$ cat src/rtl/pipeline_hazard_ctrl_pkg.sv
// rtl/pipeline_hazard_ctrl_pkg.sv - shared types and helpers for the pipeline hazard controller
package pipe_ctrl_pkg;

  typedef enum logic [1:0] {
    RUN      = 2'd0,
    MEM_WAIT = 2'd1,
    FLUSH    = 2'd2
  } state_t;

  localparam logic [4:0] REG_ZERO = 5'd0;

  // Width needed for a counter that must reach max_val.
  function automatic int cnt_width(input int max_val);
    return $clog2(max_val + 1);
  endfunction

endpackage

$ cat src/rtl/pipeline_hazard_ctrl_if.sv
// rtl/pipeline_hazard_ctrl_if.sv - hazard inputs and stage controls; PIPE_HAZARD_PERF_CNT_EN adds perf counters
interface pipeline_hazard_ctrl_if;
  logic [4:0]  idRs;
  logic [4:0]  idRt;
  logic        exMemRead;
  logic [4:0]  exRt;
  logic        exBranchTaken;
  logic        memReq;
  logic        memReady;
  logic        pcWrite;
  logic        ifIdWrite;
  logic        ifIdFlush;
  logic        idExWrite;
  logic        idExFlush;
  logic        exMemWrite;
  logic        memWbBubble;
  logic        memError;
`ifdef PIPE_HAZARD_PERF_CNT_EN
  logic [31:0] stallCycles;
  logic [31:0] flushCount;
`endif

  modport master (
`ifdef PIPE_HAZARD_PERF_CNT_EN
    input  stallCycles, flushCount,
`endif
    output idRs, idRt, exMemRead, exRt, exBranchTaken, memReq, memReady,
    input  pcWrite, ifIdWrite, ifIdFlush, idExWrite, idExFlush, exMemWrite,
           memWbBubble, memError
  );

  modport slave (
`ifdef PIPE_HAZARD_PERF_CNT_EN
    output stallCycles, flushCount,
`endif
    input  idRs, idRt, exMemRead, exRt, exBranchTaken, memReq, memReady,
    output pcWrite, ifIdWrite, ifIdFlush, idExWrite, idExFlush, exMemWrite,
           memWbBubble, memError
  );
endinterface

$ cat src/rtl/pipeline_hazard_ctrl_load_use_detect.sv
// rtl/pipeline_hazard_ctrl_load_use_detect.sv - combinational load-use hazard comparator
module load_use_detect
  import pipe_ctrl_pkg::*;
(
  input  logic       exMemRead,
  input  logic [4:0] exRt,
  input  logic [4:0] idRs,
  input  logic [4:0] idRt,
  output logic       hazard
);

  // r0 is hardwired to zero, so a load targeting it can never create a dependency.
  assign hazard = exMemRead && (exRt != REG_ZERO) && ((exRt == idRs) || (exRt == idRt));

endmodule

$ cat src/rtl/pipeline_hazard_ctrl.sv
// rtl/pipeline_hazard_ctrl.sv - pipeline stall/flush sequencer; PIPE_HAZARD_PERF_CNT_EN adds perf counters
module pipeline_hazard_ctrl
  import pipe_ctrl_pkg::*;
#(
  parameter int FLUSH_CYCLES = 1,
  parameter int MEM_TIMEOUT  = 16
) (
  input  logic                  clk,
  input  logic                  reset,
  pipeline_hazard_ctrl_if.slave hz
);

  localparam int WAIT_W  = cnt_width(MEM_TIMEOUT);
  localparam int FLUSH_W = cnt_width(FLUSH_CYCLES);
  localparam logic [WAIT_W-1:0]  TIMEOUT_VAL = WAIT_W'(MEM_TIMEOUT);
  localparam logic [FLUSH_W-1:0] FLUSH_LAST  = FLUSH_W'(FLUSH_CYCLES - 1);

  state_t               state, state_nxt;
  logic [WAIT_W-1:0]    wait_cnt, wait_cnt_nxt;
  logic [FLUSH_W-1:0]   flush_cnt, flush_cnt_nxt;

  logic hazard;
  logic mem_stall;
  logic freeze;
  logic lu_stall;
  logic if_flush;
  logic id_flush;
  logic bubble;
  logic err;
  logic branch_evt;

  load_use_detect u_load_use_detect (
    .exMemRead (hz.exMemRead),
    .exRt      (hz.exRt),
    .idRs      (hz.idRs),
    .idRt      (hz.idRt),
    .hazard    (hazard)
  );

  assign mem_stall = hz.memReq & ~hz.memReady;

  always_ff @(posedge clk) begin
    if (reset) begin
      state     <= RUN;
      wait_cnt  <= '0;
      flush_cnt <= '0;
    end else begin
      state     <= state_nxt;
      wait_cnt  <= wait_cnt_nxt;
      flush_cnt <= flush_cnt_nxt;
    end
  end

  always_comb begin
    state_nxt     = state;
    wait_cnt_nxt  = wait_cnt;
    flush_cnt_nxt = flush_cnt;
    freeze        = 1'b0;
    lu_stall      = 1'b0;
    if_flush      = 1'b0;
    id_flush      = 1'b0;
    bubble        = 1'b0;
    err           = 1'b0;
    branch_evt    = 1'b0;
    case (state)
      RUN: begin
        if (mem_stall) begin
          freeze       = 1'b1;
          bubble       = 1'b1;
          state_nxt    = MEM_WAIT;
          wait_cnt_nxt = WAIT_W'(1);
        end else if (hz.exBranchTaken) begin
          branch_evt = 1'b1;
          if_flush   = 1'b1;
          id_flush   = 1'b1;
          if (FLUSH_CYCLES > 1) begin
            state_nxt     = FLUSH;
            flush_cnt_nxt = FLUSH_W'(1);
          end
        end else if (hazard) begin
          lu_stall = 1'b1;
          id_flush = 1'b1;
        end
      end
      MEM_WAIT: begin
        if (hz.memReady) begin
          state_nxt    = RUN;
          wait_cnt_nxt = '0;
        end else if (wait_cnt == TIMEOUT_VAL) begin
          // Abort: let the pipeline move on but keep the dead load out of writeback.
          err          = 1'b1;
          bubble       = 1'b1;
          state_nxt    = RUN;
          wait_cnt_nxt = '0;
        end else begin
          freeze       = 1'b1;
          bubble       = 1'b1;
          wait_cnt_nxt = wait_cnt + WAIT_W'(1);
        end
      end
      FLUSH: begin
        if (mem_stall) begin
          freeze        = 1'b1;
          bubble        = 1'b1;
          state_nxt     = MEM_WAIT;
          wait_cnt_nxt  = WAIT_W'(1);
          flush_cnt_nxt = '0;
        end else begin
          if_flush = 1'b1;
          if (flush_cnt == FLUSH_LAST) begin
            state_nxt     = RUN;
            flush_cnt_nxt = '0;
          end else begin
            flush_cnt_nxt = flush_cnt + FLUSH_W'(1);
          end
        end
      end
      default: begin
        state_nxt     = RUN;
        wait_cnt_nxt  = '0;
        flush_cnt_nxt = '0;
      end
    endcase
  end

  assign hz.pcWrite     = ~reset & ~freeze & ~lu_stall;
  assign hz.ifIdWrite   = ~reset & ~freeze & ~lu_stall;
  assign hz.idExWrite   = ~reset & ~freeze;
  assign hz.exMemWrite  = ~reset & ~freeze;
  assign hz.ifIdFlush   = reset | if_flush;
  assign hz.idExFlush   = reset | id_flush;
  assign hz.memWbBubble = reset | bubble;
  assign hz.memError    = ~reset & err;

`ifdef PIPE_HAZARD_PERF_CNT_EN
  logic [31:0] stall_cycles_q;
  logic [31:0] flush_count_q;

  always_ff @(posedge clk) begin
    if (reset) begin
      stall_cycles_q <= '0;
      flush_count_q  <= '0;
    end else begin
      if (!hz.pcWrite && (stall_cycles_q != '1)) stall_cycles_q <= stall_cycles_q + 32'd1;
      if (branch_evt && (flush_count_q != '1))   flush_count_q  <= flush_count_q + 32'd1;
    end
  end

  assign hz.stallCycles = stall_cycles_q;
  assign hz.flushCount  = flush_count_q;
`else
  logic unused_branch_evt;
  assign unused_branch_evt = branch_evt;
`endif

endmodule

$ cat src/flat_wrapper.sv
// flat-port wrapper written by rule: the top's interface ports become plain ports
module pipeline_hazard_ctrl_flat import pipe_ctrl_pkg::*;
#(
  parameter int FLUSH_CYCLES = 1,
  parameter int MEM_TIMEOUT  = 16
)
  (clk, reset, hz_idRs, hz_idRt, hz_exMemRead, hz_exRt, hz_exBranchTaken, hz_memReq, hz_memReady, hz_pcWrite, hz_ifIdWrite, hz_ifIdFlush, hz_idExWrite, hz_idExFlush, hz_exMemWrite, hz_memWbBubble, hz_memError);
  pipeline_hazard_ctrl_if hz_i ();
  input  logic clk;
  input  logic reset;
  input wire logic [$bits(hz_i.idRs)-1:0] hz_idRs;
  input wire logic [$bits(hz_i.idRt)-1:0] hz_idRt;
  input wire logic [$bits(hz_i.exMemRead)-1:0] hz_exMemRead;
  input wire logic [$bits(hz_i.exRt)-1:0] hz_exRt;
  input wire logic [$bits(hz_i.exBranchTaken)-1:0] hz_exBranchTaken;
  input wire logic [$bits(hz_i.memReq)-1:0] hz_memReq;
  input wire logic [$bits(hz_i.memReady)-1:0] hz_memReady;
  output wire logic [$bits(hz_i.pcWrite)-1:0] hz_pcWrite;
  output wire logic [$bits(hz_i.ifIdWrite)-1:0] hz_ifIdWrite;
  output wire logic [$bits(hz_i.ifIdFlush)-1:0] hz_ifIdFlush;
  output wire logic [$bits(hz_i.idExWrite)-1:0] hz_idExWrite;
  output wire logic [$bits(hz_i.idExFlush)-1:0] hz_idExFlush;
  output wire logic [$bits(hz_i.exMemWrite)-1:0] hz_exMemWrite;
  output wire logic [$bits(hz_i.memWbBubble)-1:0] hz_memWbBubble;
  output wire logic [$bits(hz_i.memError)-1:0] hz_memError;
  assign hz_i.idRs = hz_idRs;
  assign hz_i.idRt = hz_idRt;
  assign hz_i.exMemRead = hz_exMemRead;
  assign hz_i.exRt = hz_exRt;
  assign hz_i.exBranchTaken = hz_exBranchTaken;
  assign hz_i.memReq = hz_memReq;
  assign hz_i.memReady = hz_memReady;
  assign hz_pcWrite = hz_i.pcWrite;
  assign hz_ifIdWrite = hz_i.ifIdWrite;
  assign hz_ifIdFlush = hz_i.ifIdFlush;
  assign hz_idExWrite = hz_i.idExWrite;
  assign hz_idExFlush = hz_i.idExFlush;
  assign hz_exMemWrite = hz_i.exMemWrite;
  assign hz_memWbBubble = hz_i.memWbBubble;
  assign hz_memError = hz_i.memError;
  pipeline_hazard_ctrl #(.FLUSH_CYCLES(FLUSH_CYCLES), .MEM_TIMEOUT(MEM_TIMEOUT)) u_core (.clk(clk), .reset(reset), .hz(hz_i));
endmodule
$ cat config.mk
export PLATFORM = asap7
export DESIGN_NAME = pipeline_hazard_ctrl_flat
export DESIGN_NICKNAME = d
export VERILOG_FILES = /design/src/rtl/pipeline_hazard_ctrl_pkg.sv /design/src/rtl/pipeline_hazard_ctrl_if.sv /design/src/rtl/pipeline_hazard_ctrl_load_use_detect.sv /design/src/rtl/pipeline_hazard_ctrl.sv /design/src/flat_wrapper.sv
export SDC_FILE = /design/constraint.sdc
export NUM_CORES = 1
export LEC_CHECK = 0
export BUFFER_PORTS_ARGS = -buffer_cell BUFx4_ASAP7_75t_R
export CAP_MARGIN = 20
export CORE_ASPECT_RATIO = 0.9
export CORE_UTILIZATION = 40
export CORNER = WC
export CTS_CLUSTER_SIZE = 30
export DETAILED_ROUTE_END_ITERATION = 16
export PLACE_DENSITY = 0.82
export SYNTH_ARGS = -nofsm -noshare
export SYNTH_HDL_FRONTEND = slang
export SYNTH_SLANG_ARGS = --single-unit
$ cat constraint.sdc
# times in ps, capacitances in fF
create_clock -name clk -period 435 [get_ports clk]
set_input_delay 43.5 -clock clk [delete_from_list [all_inputs] [get_ports clk]]
set_output_delay 43.5 -clock clk [all_outputs]
set_load 0.5 [all_outputs]
==> results of run 1 <==
-- critical path: cells and delay by family, from the launching register on --
family	cells	cell delay, ps
buf+inv	2	69
flops	1	98
compound gates	2	74
simple gates	1	64
-- flip-flops by register name, summed over array words and instances, names as in the netlist --
signal           count
u_core.state         1
u_core.wait_cnt      5
-- logic make-up after synthesis --
group                     after synthesis  share of synthesized area (%)
and+or+nand+nor                        26                           32.6
xor gates and xnor gates               11                           23.3
AOI/OAI and AO/OA                      10                           14.4
buffers and inverters                  10                           6.83
DFF                                     6                           22.8
-- through the flow --
stage	worst slack [ps]	instances	util [%]
2_1_floorplan	98.5	63	-
3_3_place_gp	40.3	119	60.6
3_5_place_dp	36.2	119	60.6
4_1_cts	31.2	122	61.8
5_1_grt	19.1	122	61.8
6_report	33.1	122	61.8
-- synth_stat cells --
library cell,n
OR2x4_ASAP7_75t_R,1
OAI21x1_ASAP7_75t_R,1
BUFx2_ASAP7_75t_R,3
AND5x1_ASAP7_75t_R,1
DFFHQNx1_ASAP7_75t_R,6
NAND2x1_ASAP7_75t_R,4
AND3x1_ASAP7_75t_R,4
AO21x1_ASAP7_75t_R,3
AOI211x1_ASAP7_75t_R,1
OA21x2_ASAP7_75t_R,2
OR5x2_ASAP7_75t_R,1
XNOR2x1_ASAP7_75t_R,1
OR5x1_ASAP7_75t_R,3
OR2x2_ASAP7_75t_R,1
AOI21x1_ASAP7_75t_R,2
OR3x1_ASAP7_75t_R,2
NOR2x1_ASAP7_75t_R,2
AND4x1_ASAP7_75t_R,1
XOR2x1_ASAP7_75t_R,1
OR4x1_ASAP7_75t_R,2
INVx1_ASAP7_75t_R,7
XOR2x2_ASAP7_75t_R,9
AO32x1_ASAP7_75t_R,1
AND2x2_ASAP7_75t_R,4
-- how the worst max path moves through the flow --
| stage | end | start | slack (ps) | cells past startpoint |
|---|---|---|---|---|
| 2_1_floorplan | hz_pcWrite | hz_idRs[0] | 98 | 6 |
| 3_3_place_gp | hz_ifIdWrite | hz_exRt[4] | 40 | 7 |
| 3_5_place_dp | hz_pcWrite | hz_exRt[4] | 36 | 7 |
| 4_1_cts | hz_pcWrite | u_core.wait_cnt[1] | 31 | 5 |
| 5_1_grt | hz_pcWrite | u_core.wait_cnt[1] | 19 | 5 |
| 6_report | hz_pcWrite | u_core.wait_cnt[1] | 33 | 5 |
-- power by group --
| group | internal (uW) | switching [uW] | total (uW) |
|---|---|---|---|
| sequential | 13.3 | 0.297 | 13.6 |
| combinational | 9.47 | 4.58 | 14.2 |
| clock | 5.43 | 4.29 | 9.72 |
| total | 28.2 | 9.17 | 37.5 |
-- layer usage --
metal  vias up  wire length [um]
M7           -                 0
M6           0                 0
M5           0                 9
M4          15                20
M3          36                66
M2         300                51
M1         274                 -
-- layout make-up --
| type | count | area (um^2) |
|---|---|---|
| multi-input cells | 47 | 5.41 |
| inverters | 7 | 0.306 |
| flip-flops and latches | 6 | 1.75 |
| well taps | 30 | 0.875 |
| clock buffers | 3 | 0.219 |
| repair buffers | 29 | 2.93 |
| fillers | 102 | 7.10 |
==> impl_results.rst, run 1 <==
.. list-table::
   :header-rows: 1

   * - Metric
     - Value
   * - Clock latency reported for the late side of the worst-skew pair
     - 52 ps
   * - CTS Hold Buffers Added
     - 0
   * - Final Critical Period
     - 402 ps
   * - Max Fclk
     - 2490 MHz
   * - Global-route track usage on M3
     - 9.73%
   * - Commonest cells after routing, fill and taps aside
     - BUFx4_ASAP7_75t_R, XOR2x2_ASAP7_75t_R, INVx1_ASAP7_75t_R, DFFHQNx1_ASAP7_75t_R
   * - Initial standard-cell utilization of the core
     - 41.3%
   * - Count of yosys warnings during synthesis
     - 1
   * - Detail Route Antenna Nets
     - 0
   * - Top post-synthesis cells by area
     - DFFHQNx1_ASAP7_75t_R, XOR2x2_ASAP7_75t_R, AND2x2_ASAP7_75t_R
   * - Number of global-route vias before repair
     - 670
   * - RSZ-0062 raised after global routing
     - false
   * - GRT Util Overall
     - 5.21%
   * - Estimated wirelength of the detail-placed design
     - 130 um
   * - Worst-case clock skew
     - 2.46 ps
   * - M4 Track Usage GR
     - 3.61%
   * - Type of destination of the critical path
     - primary output
   * - CP Cell Sequence
     - INVx1, OR4x1, OA21x2, AOI211x1, BUFx4
   * - Maximum fanout along the worst path
     - 6
   * - DR vias
     - 625
   * - Part of the cycle the worst path needs
     - 92.4%
   * - Run status
     - completed
   * - Worst hold path startpoint
     - reset
   * - Leak pwr
     - 0.140 uW
   * - Area enclosed by the die boundary
     - 40.8 um^2
   * - Slowest stage cell, crit path
     - DFFHQNx1_ASAP7_75t_R
   * - Total grt overflow
     - 0
   * - Post-layout net count
     - 115
   * - Number of setup violations in the final report
     - 0
   * - Pwr per Cell Area
     - 3270 mW/mm^2
   * - Synthesized area
     - 7.68 um^2
   * - Register bit total from synthesis
     - 6
   * - Maxcap violations
     - 0
   * - CTS sink count
     - 6
   * - Setup TNS
     - 0 ps
   * - Area of the core
     - 18.6 um^2
   * - Area grow syn2layout
     - 49.5%
   * - Clock buffers created by TritonCTS
     - 3
   * - Number of antenna cells inserted
     - 0
   * - Critical Path Source Type
     - flop
   * - Worst hold slack across all endpoints
     - 46.3 ps
   * - Root Buffer Master
     - BUFx2_ASAP7_75t_R
   * - Number of gates resized after cts
     - 0
   * - Mapped Cells
     - 63
   * - Total placed instance area
     - 11.3 um^2
   * - Count of unique library cells instantiated by Yosys
     - 24
   * - Peak ir drop on the vdd network
     - 1.46 mV
   * - Site row count
     - 15
   * - Die X-Extent
     - 6.62 um
   * - DRC errors left
     - 0
   * - Pin count of the biggest net entering global routing
     - 8
   * - Total power of the final layout
     - 37.5 uW
   * - Post-CTS setup repair buffer count
     - 0
   * - Vertical die dimension
     - 6.16 um
   * - TritonCTS clock tree
     - built
   * - FF-to-FF Start
     - u_core.state[0]
   * - Library cell occupying the most area in the post-synthesis netlist
     - DFFHQNx1_ASAP7_75t_R
   * - Sequential share of the synthesized area
     - 22.8%
   * - IO buf count
     - 28
   * - Endpoint, Worst Hold
     - u_core.wait_cnt[2]
   * - Hold/Removal Path Class
     - in2reg
   * - Slowest Stage Delay on Critical Path
     - 98 ps
   * - Average cell area after synthesis
     - 0.122 um^2
   * - Worst R2R End
     - u_core.wait_cnt[4]
   * - Clock slew seen by the registers of the worst setup and hold paths
     - 19 ps
   * - Proportion of layout cells with a drive suffix above 1
     - 54.3%
   * - DRC violation total after the first TritonRoute iteration
     - 6
   * - Path depth of the worst reg2reg path
     - 4
   * - Total nets after synthesis
     - 84
   * - Cell area after layout
     - 11.5 um^2
   * - Tightest Pin Transition
     - 80.2 ps
   * - Maximum level of the CTS H-tree
     - 1
   * - Pins over their slew limit
     - 0
   * - CP Data Arrival Time
     - 358 ps
   * - Yosys top cell area share
     - 22.8%
   * - Layer with the highest usage after global routing
     - M3
   * - Via-to-Cell Ratio
     - 5.12
   * - Slack of the worst reg-to-reg path
     - 113 ps
   * - M2 Resource Use GR
     - 9.33%
   * - Clock Tree Buf Depth
     - 2
   * - Routed wire length
     - 148 um
   * - Required time at the endpoint of the critical path
     - 392 ps
   * - Final estimated routing congestion in global placement
     - 0.486
   * - Commonest non-fill, non-tap cell in the layout
     - BUFx4_ASAP7_75t_R
   * - Detail-routed net length per standard cell
     - 1.21 um
   * - Detailed Routing Iterations Pass 1
     - 2
   * - Wire length of the first global-routing pass
     - 263 um
   * - I/O pin count
     - 29
   * - Relative slew slack
     - 74.9%
   * - Classification of the worst setup path
     - reg2out
   * - Final hold vios
     - 0
   * - Instance count along the most critical hold path
     - 3
(Power assumes the default switching activity.)
==> run 2: changes to the inputs <==
- PLACE_DENSITY: 0.82 -> 0.8
- SYNTH_HIERARCHICAL: not set -> 1
- SYNTH_MINIMUM_KEEP_SIZE: not set -> 0
==> run 2 against run 1 <==
Net effect:
- sequential cell count stayed put
- hold slack worse by 28 ps
- core utilization is 4.6 points lower
- count of clock-buffer cells in the layout stayed put
- largest cell class unchanged
- register-to-register slack hardly changed
- total power is 3.2% higher
- first-iteration DRC count is 67% higher
- non-clock buffer count stayed put
- worst setup slack worse by 9.1 ps
- highest routed layer unchanged
==> impl_results.rst, run 2 <==
.. list-table::
   :header-rows: 1

   * - Metric
     - Value
   * - Most flops, register
     - u_core/wait_cnt
   * - Count of unique library cells instantiated by Yosys
     - 24 (unchanged)
   * - Top post-synthesis cells by area
     - DFFHQNx1_ASAP7_75t_R, XNOR2x2_ASAP7_75t_R, XNOR2x1_ASAP7_75t_R
   * - Commonest non-fill, non-tap cell in the layout
     - BUFx4_ASAP7_75t_R
   * - Max Fclk
     - 2430 MHz (-2.2%)
   * - Cell area after layout
     - 12.0 um^2 (+4.6%)
   * - Detailed Routing Iterations Pass 1
     - 4 (+2)
   * - RSZ-0062 raised after global routing
     - false
   * - Required time at the endpoint of the critical path
     - 392 ps (about the same)
   * - Final hold vios
     - 0 (unchanged)
   * - Root Buffer Master
     - BUFx2_ASAP7_75t_R
   * - Total placed instance area
     - 11.8 um^2 (+4.7%)
   * - Slack of the worst reg-to-reg path
     - 111 ps (about the same)
   * - Family with the most delay on the worst path
     - flip-flops
   * - Pwr per Cell Area
     - 3220 mW/mm^2 (-1.3%)
   * - Detail-routed net length per standard cell
     - 1.28 um (+5.6%)
   * - Maximum fanout along the worst path
     - 7 (+1)
   * - Most common flop cell mapped by yosys
     - DFFHQNx1_ASAP7_75t_R
   * - Detail Route Antenna Nets
     - 0 (unchanged)
   * - Path depth of the worst reg2reg path
     - 5 (+1)
   * - Endpoint, Worst Hold
     - u_core/wait_cnt[1]
   * - Pins over their slew limit
     - 0 (unchanged)
   * - Average cell area after synthesis
     - 0.124 um^2 (+1.4%)
   * - Sequential share of the synthesized area
     - 20.2% (-2.6 points)
   * - Number of flip-flops under the largest register name
     - 5 (unchanged)
   * - Area of the core
     - 21.0 um^2 (+13%)
   * - Slowest stage cell, crit path
     - DFFHQNx1_ASAP7_75t_R
   * - Peak ir drop on the vdd network
     - 1.24 mV (-15%)
   * - Via-to-Cell Ratio
     - 5.34 (+4.3%)
   * - M2 layer wirelength in the final routing
     - 62 um (+22%)
   * - Fillers
     - 112 (+9.8%)
   * - Run status
     - completed
   * - Vertical die dimension
     - 6.41 um (+4.2%)
   * - DR vias
     - 684 (+9.4%)
   * - DRC violation total after the first TritonRoute iteration
     - 10 (+4)
   * - Commonest cells after routing, fill and taps aside
     - BUFx4_ASAP7_75t_R, INVx1_ASAP7_75t_R, XNOR2x2_ASAP7_75t_R, DFFHQNx1_ASAP7_75t_R
   * - Clock slew seen by the registers of the worst setup and hold paths
     - 20 ps (about the same)
   * - Count of yosys warnings during synthesis
     - 34 (+33)
   * - Tightest Pin Transition
     - 83.1 ps (+2.91 ps)
   * - Most numerous cell types in the synthesized netlist
     - INVx1_ASAP7_75t_R, XNOR2x2_ASAP7_75t_R, DFFHQNx1_ASAP7_75t_R
   * - Total grt overflow
     - 0 (unchanged)
   * - Relative slew slack
     - 74.0% (-0.91 points)
   * - Slowest Stage Delay on Critical Path
     - 106 ps (+8 ps)
   * - Synthesized area
     - 8.66 um^2 (+13%)
   * - I/O pin count
     - 29 (unchanged)
   * - Register bit total from synthesis
     - 6 (unchanged)
   * - Maxcap violations
     - 0 (unchanged)
   * - Number of setup violations in the final report
     - 0 (unchanged)
   * - Ys async rst share
     - 0% (unchanged)
   * - Wire length of the first global-routing pass
     - 278 um (+5.7%)
   * - Final estimated routing congestion in global placement
     - 0.459 (-5.7%)
   * - Registers with the most flip-flops
     - u_core/wait_cnt (5), u_core/state (1)
   * - FF-to-FF Start
     - u_core/wait_cnt[0]
   * - Area grow syn2layout
     - 38.7%
   * - Length of routed M3 wiring
     - 71 um (+7.6%)
   * - Area enclosed by the die boundary
     - 44.3 um^2 (+8.7%)
   * - Pin count of the biggest net entering global routing
     - 8 (unchanged)
   * - Type of destination of the critical path
     - primary output
   * - Worst-case clock skew
     - 2.69 ps (+0.231 ps)
   * - Worst hold path startpoint
     - reset
   * - Initial standard-cell utilization of the core
     - 41.3% (-0.081 points)
   * - Clock buffers created by TritonCTS
     - 3 (unchanged)
   * - Routed wire length
     - 164 um (+11%)
   * - Mapped Cells
     - 70 (+11%)
   * - CP Data Arrival Time
     - 368 ps (+9 ps)
   * - Crit path depth
     - 4 (-1)
   * - Post-layout net count
     - 119 (+3.5%)
   * - CTS sink count
     - 6 (unchanged)
   * - Clock Tree Buf Depth
     - 2 (unchanged)
   * - Part of the cycle the worst path needs
     - 94.5% (+2.1 points)
   * - Yosys top cell area share
     - 20.2% (-2.6 points)
   * - Critical Path Source Type
     - flop
   * - Maximum level of the CTS H-tree
     - 1 (unchanged)
   * - Classification of the worst setup path
     - reg2out
   * - DR WL M4
     - 12 um (-40%)
   * - Proportion of layout cells with a drive suffix above 1
     - 54.2% (-0.18 points)
   * - Worst R2R End
     - u_core/wait_cnt[4]
   * - Instance count along the most critical hold path
     - 2 (-1)
   * - Total buffers and inverters traversed by the critical path
     - 1 (-1)
   * - CP Cell Sequence
     - OR2x2, AO21x1, OA211x2, BUFx4
   * - Number of gates resized after cts
     - 0 (unchanged)
   * - Die X-Extent
     - 6.90 um (+4.3%)
   * - Setup TNS
     - 0 ps (unchanged)
   * - Leak pwr
     - 0.152 uW (+8.5%)
   * - IO buf count
     - 28 (unchanged)
   * - Estimated wirelength of the detail-placed design
     - 146 um (+12%)
   * - Post-CTS setup repair buffer count
     - 0 (unchanged)
   * - Library cell occupying the most area in the post-synthesis netlist
     - DFFHQNx1_ASAP7_75t_R
   * - Number of antenna cells inserted
     - 0 (unchanged)
   * - CTS Hold Buffers Added
     - 0 (unchanged)
   * - GRT Util Overall
     - 4.97% (-0.24 points)
   * - Clock latency reported for the late side of the worst-skew pair
     - 53 ps (about the same)
   * - Number of global-route vias before repair
     - 705 (+5.2%)
   * - DRC errors left
     - 0 (unchanged)
   * - TritonCTS clock tree
     - built
   * - Final Critical Period
     - 411 ps (+9.12 ps)
   * - Hold/Removal Path Class
     - in2reg
   * - Total nets after synthesis
     - 91 (+8.3%)
   * - Core utilization of the finished layout
     - 57.2% (-4.6 points)
   * - Site row count
     - 16 (+1)
==> run 2: metrics by stage <==
| step | setup slack (ps) | hold WS [ps] | total power (uW) | cells |
|---|---|---|---|---|
| detailed placement | 57.9 | 76.9 | 29.1 | 125 |
| global placement | 60.1 | 76.5 | 28.9 | 125 |
| finish | 23.9 | 18.1 | 38.7 | 128 |
| floorplan | 70.7 | 34.8 | 22.9 | 70 |
| CTS | 22.6 | 18.3 | 38.8 | 128 |
| global route | 14.5 | 16.9 | 40.0 | 128 |
==> run 2: layer usage <==
metal  part of all wire (%)  up-vias  track usage (%)
M3                       43       42             8.52
M2                       38      333             10.0
M6                        0        0                0
M1                        -      287                -
M7                        0        -                0
M5                       10        0             4.25
M4                      7.3       22             2.02
==> run 2: cell type report <==
| cell class | instances | area [um^2] | area share [%] |
|---|---|---|---|
| Clock buffer | 3 | 0.219 | 1.82 |
| Inverter | 7 | 0.306 | 2.55 |
| Timing Repair Buffer | 29 | 2.93 | 24.4 |
| Sequential cell | 6 | 1.75 | 14.6 |
| Tap cell | 32 | 0.933 | 7.77 |
| Multi-Input combinational cell | 51 | 5.88 | 48.9 |
==> run 2: worst max-delay path by stage <==
stage	endpoint	startpoint
2_1_floorplan	hz_pcWrite	u_core/state[0]
3_3_place_gp	hz_pcWrite	hz_exRt[3]
3_5_place_dp	hz_pcWrite	hz_exRt[3]
4_1_cts	hz_pcWrite	u_core/state[0]
5_1_grt	hz_pcWrite	u_core/state[0]
6_report	hz_pcWrite	u_core/state[0]
==> run 2: logic make-up after synthesis <==
family          count (synthesis)  share of synthesized area, %
simple gates                   22                          23.9
compound gates                 18                          22.9
buf+inv                        13                          12.0
xor+xnor                       11                          21.0
flops                           6                          20.2
==> run 2: report_power, final <==
group / switching (uW) / internal (uW) / total, uW / leakage (uW)
registers: 0.353 / 13.4 / 13.7 / 0.0155
clock network: 4.62 / 5.44 / 10.1 / 0.00283
logic: 5.20 / 9.59 / 14.9 / 0.134
total: 10.2 / 28.4 / 38.7 / 0.152
==> run 3: changes to the inputs <==
- CORE_MARGIN: not set -> 1.2
- HOLD_SLACK_MARGIN: not set -> 8.0
- clock period: 435 -> 400 ps (I/O delays scaled with it)
==> run 3 against run 2 <==
Net effect:
- count of clock-buffer cells in the layout unchanged
- critical endpoint is now hz_memError
- sequential cell count stayed put
- sequential power is 8% higher
- core utilization grew 6.5 points
- largest cell class unchanged
- via count increased by 11%
- total power grew 9.6%
- highest routed layer unchanged
- non-clock buffer count rose by 8
==> impl_results.rst, run 3 (synthesis results as in run 2) <==
.. list-table::
   :header-rows: 1

   * - Metric
     - Value
   * - Number of antenna cells inserted
     - 0 (unchanged)
   * - Type of destination of the critical path
     - primary output
   * - Worst R2R End
     - u_core/wait_cnt[4]
   * - TritonCTS clock tree
     - built
   * - Worst-case clock skew
     - 2.43 ps (-0.252 ps)
   * - Final hold vios
     - 0 (unchanged)
   * - Run status
     - completed
   * - Number of global-route vias before repair
     - 786 (+11%)
   * - M2 layer wirelength in the final routing
     - 60 um (-3.2%)
   * - Worst hold slack across all endpoints
     - 14.7 ps (-3.40 ps)
   * - Root Buffer Master
     - BUFx2_ASAP7_75t_R
   * - Total placed instance area
     - 11.7 um^2 (-0.49%)
   * - Maximum fanout along the worst path
     - 5 (-2)
   * - CP Cell Sequence
     - AND4x1, INVx1, OR4x2, INVx1, BUFx4
   * - DR WL M4
     - 24 um (+100%)
   * - Wire length of the first global-routing pass
     - 310 um (+12%)
   * - Maxcap violations
     - 0 (unchanged)
   * - I/O pin count
     - 29 (unchanged)
   * - Slowest stage cell, crit path
     - DFFHQNx1_ASAP7_75t_R
   * - Peak ir drop on the vdd network
     - 1.34 mV (+8.0%)
   * - Number of setup violations in the final report
     - 0 (unchanged)
   * - Slowest Stage Delay on Critical Path
     - 97 ps (-9 ps)
   * - Commonest non-fill, non-tap cell in the layout
     - BUFx4_ASAP7_75t_R
   * - Number of flip-flops under the largest register name
     - 5 (unchanged)
   * - Detail Route Antenna Nets
     - 0 (unchanged)
   * - Proportion of layout cells with a drive suffix above 1
     - 57.7% (+3.5 points)
   * - Total grt overflow
     - 0 (unchanged)
   * - Non-filler instance count after layout
     - 134 (+4.7%)
   * - Post-place setup slack
     - 28.3 ps (-29.6 ps)
   * - Critical Path Source Type
     - flop
   * - Area of the core
     - 19.7 um^2 (-6.3%)
   * - Pwr per Cell Area
     - 3390 mW/mm^2 (+5.1%)
   * - Estimated wirelength of the detail-placed design
     - 165 um (+13%)
   * - Tightest Pin Transition
     - 65.4 ps (-17.7 ps)
   * - Leak pwr
     - 0.164 uW (+7.9%)
   * - Pin count of the biggest net entering global routing
     - 8 (unchanged)
   * - Length of routed M3 wiring
     - 87 um (+23%)
   * - Endpoint, Worst Hold
     - u_core/wait_cnt[1]
   * - CTS sink count
     - 6 (unchanged)
   * - Crit-path most repeated cell
     - INVx1_ASAP7_75t_R
   * - Clock buffers created by TritonCTS
     - 3 (unchanged)
   * - Family with the most delay on the worst path
     - simple AND/OR/NAND/NOR gates
   * - Die X-Extent
     - 7.30 um (+5.8%)
   * - Vertical die dimension
     - 6.81 um (+6.2%)
   * - Part of the cycle the worst path needs
     - 98.3%
   * - Area enclosed by the die boundary
     - 49.8 um^2 (+12%)
   * - Max Fclk
     - 2540 MHz
   * - DRC violation total after the first TritonRoute iteration
     - 3 (-7)
   * - Detail-routed net length per standard cell
     - 1.44 um (+12%)
   * - Maximum level of the CTS H-tree
     - 1 (unchanged)
   * - Via-to-Cell Ratio
     - 5.66 (+5.9%)
   * - Total buffers and inverters traversed by the critical path
     - 3 (+2)
   * - Final estimated routing congestion in global placement
     - 0.467 (+1.9%)
   * - DRC errors left
     - 0 (unchanged)
   * - Instance count along the most critical hold path
     - 2 (unchanged)
   * - Clock Tree Buf Depth
     - 2 (unchanged)
   * - Post-layout net count
     - 127 (+6.7%)
   * - GRT Util Overall
     - 5.23% (+0.26 points)
   * - Cell area after layout
     - 12.5 um^2 (+4.4%)
   * - Area of the multi-input gates
     - 5.88 um^2 (unchanged)
   * - Relative slew slack
     - 79.6% (+5.5 points)
   * - Clock slew seen by the registers of the worst setup and hold paths
     - 20 ps (about the same)
   * - Site row count
     - 15 (-1)
   * - Clock latency reported for the late side of the worst-skew pair
     - 53 ps (about the same)
   * - Detailed Routing Iterations Pass 1
     - 3 (-1)
   * - Registers with the most flip-flops
     - u_core/wait_cnt (5), u_core/state (1)
   * - CTS Hold Buffers Added
     - 0 (unchanged)
   * - Final setup margin
     - 6.82 ps (-17.1 ps)
   * - Required time at the endpoint of the critical path
     - 360 ps (-32 ps)
   * - Area grow syn2layout
     - 44.8%
   * - Most flops, register
     - u_core/wait_cnt
   * - Number of gates resized after cts
     - 0 (unchanged)
   * - Classification of the worst setup path
     - reg2out
   * - Slack of the worst reg-to-reg path
     - 72 ps (-39 ps)
   * - Fillers
     - 105 (-6.3%)
   * - DR vias
     - 758 (+11%)
   * - Count of placed standard cells including taps
     - 123 (-1.6%)
   * - Final Critical Period
     - 393 ps
   * - Path depth of the worst reg2reg path
     - 5 (unchanged)
   * - Routed wire length
     - 193 um (+18%)
   * - Worst hold path startpoint
     - reset
   * - CP Data Arrival Time
     - 353 ps (-14 ps)
   * - Area used by sequential logic in the layout
     - 1.75 um^2 (unchanged)
   * - Hold/Removal Path Class
     - in2reg
   * - Commonest cells after routing, fill and taps aside
     - BUFx4_ASAP7_75t_R, BUFx2_ASAP7_75t_R, INVx1_ASAP7_75t_R, XNOR2x2_ASAP7_75t_R, DFFHQNx1_ASAP7_75t_R
   * - Total power of the final layout
     - 42.4 uW (+9.6%)
   * - FF-to-FF Start
     - u_core/wait_cnt[1]
   * - Initial standard-cell utilization of the core
     - 44.0% (+2.7 points)
   * - IO buf count
     - 28 (unchanged)
   * - Pins over their slew limit
     - 0 (unchanged)
==> run 3: timing repair <==
action                                  4_1_cts  5_1_grt
pin swaps                                     0        0
endpoints found under the setup margin        2        1
endpoints found under the hold margin         0        0
setup buffers                                 1        7
==> run 3: how the worst max path moves through the flow <==
stage | startpoint | endpoint | slack, ps | cells past startpoint
after floorplan | u_core/state[0] | hz_pcWrite | 39 | 6
after global placement | hz_exRt[3] | hz_ifIdWrite | 32 | 7
after detailed placement | hz_exRt[3] | hz_pcWrite | 28 | 7
after CTS | u_core/wait_cnt[3] | hz_memError | 3 | 5
after global routing | u_core/wait_cnt[3] | hz_memError | -3 | 5
final | u_core/wait_cnt[3] | hz_memError | 7 | 5
==> run 3: metrics by stage <==
stage               setup TNS (ps)  utilization, %
floorplan                        0               -
global placement                 0            59.6
finish                           0            63.7
detailed placement               0            59.6
global route                 -3.47            63.7
CTS                              0            61.1
==> run 3: per-layer routing <==
layer | global-route usage, % | part of all wire (%) | up-vias
M1 | - | - | 304
M2 | 9.40 | 31 | 379
M7 | 0 | 0 | -
M6 | 0 | 0 | 0
M5 | 3.30 | 11 | 0
M3 | 9.99 | 45 | 51
M4 | 3.20 | 12 | 24
==> run 3: layout make-up <==
class	instances	share of cell area (%)
timing repair buffer	37	28.0
multi-input combinational	51	46.9
sequential	6	14.0
tap	30	6.98
inverter	7	2.44
clock buffer	3	1.74
==> run 3: worst reg2reg max path: stages, from the launching register on <==
cell                  delay [ps]
DFFHQNx1_ASAP7_75t_R          87
BUFx2_ASAP7_75t_R             44
OR3x1_ASAP7_75t_R             60
OR4x1_ASAP7_75t_R             69
OAI21x1_ASAP7_75t_R           15
OA21x2_ASAP7_75t_R            35
==> run 3: where the power goes <==
part	total [uW]	leakage (uW)	switching [uW]	internal, uW
Clock	11.0	0.00283	5.11	5.92
Combinational	16.6	0.145	5.87	10.6
Sequential	14.8	0.0155	0.291	14.5
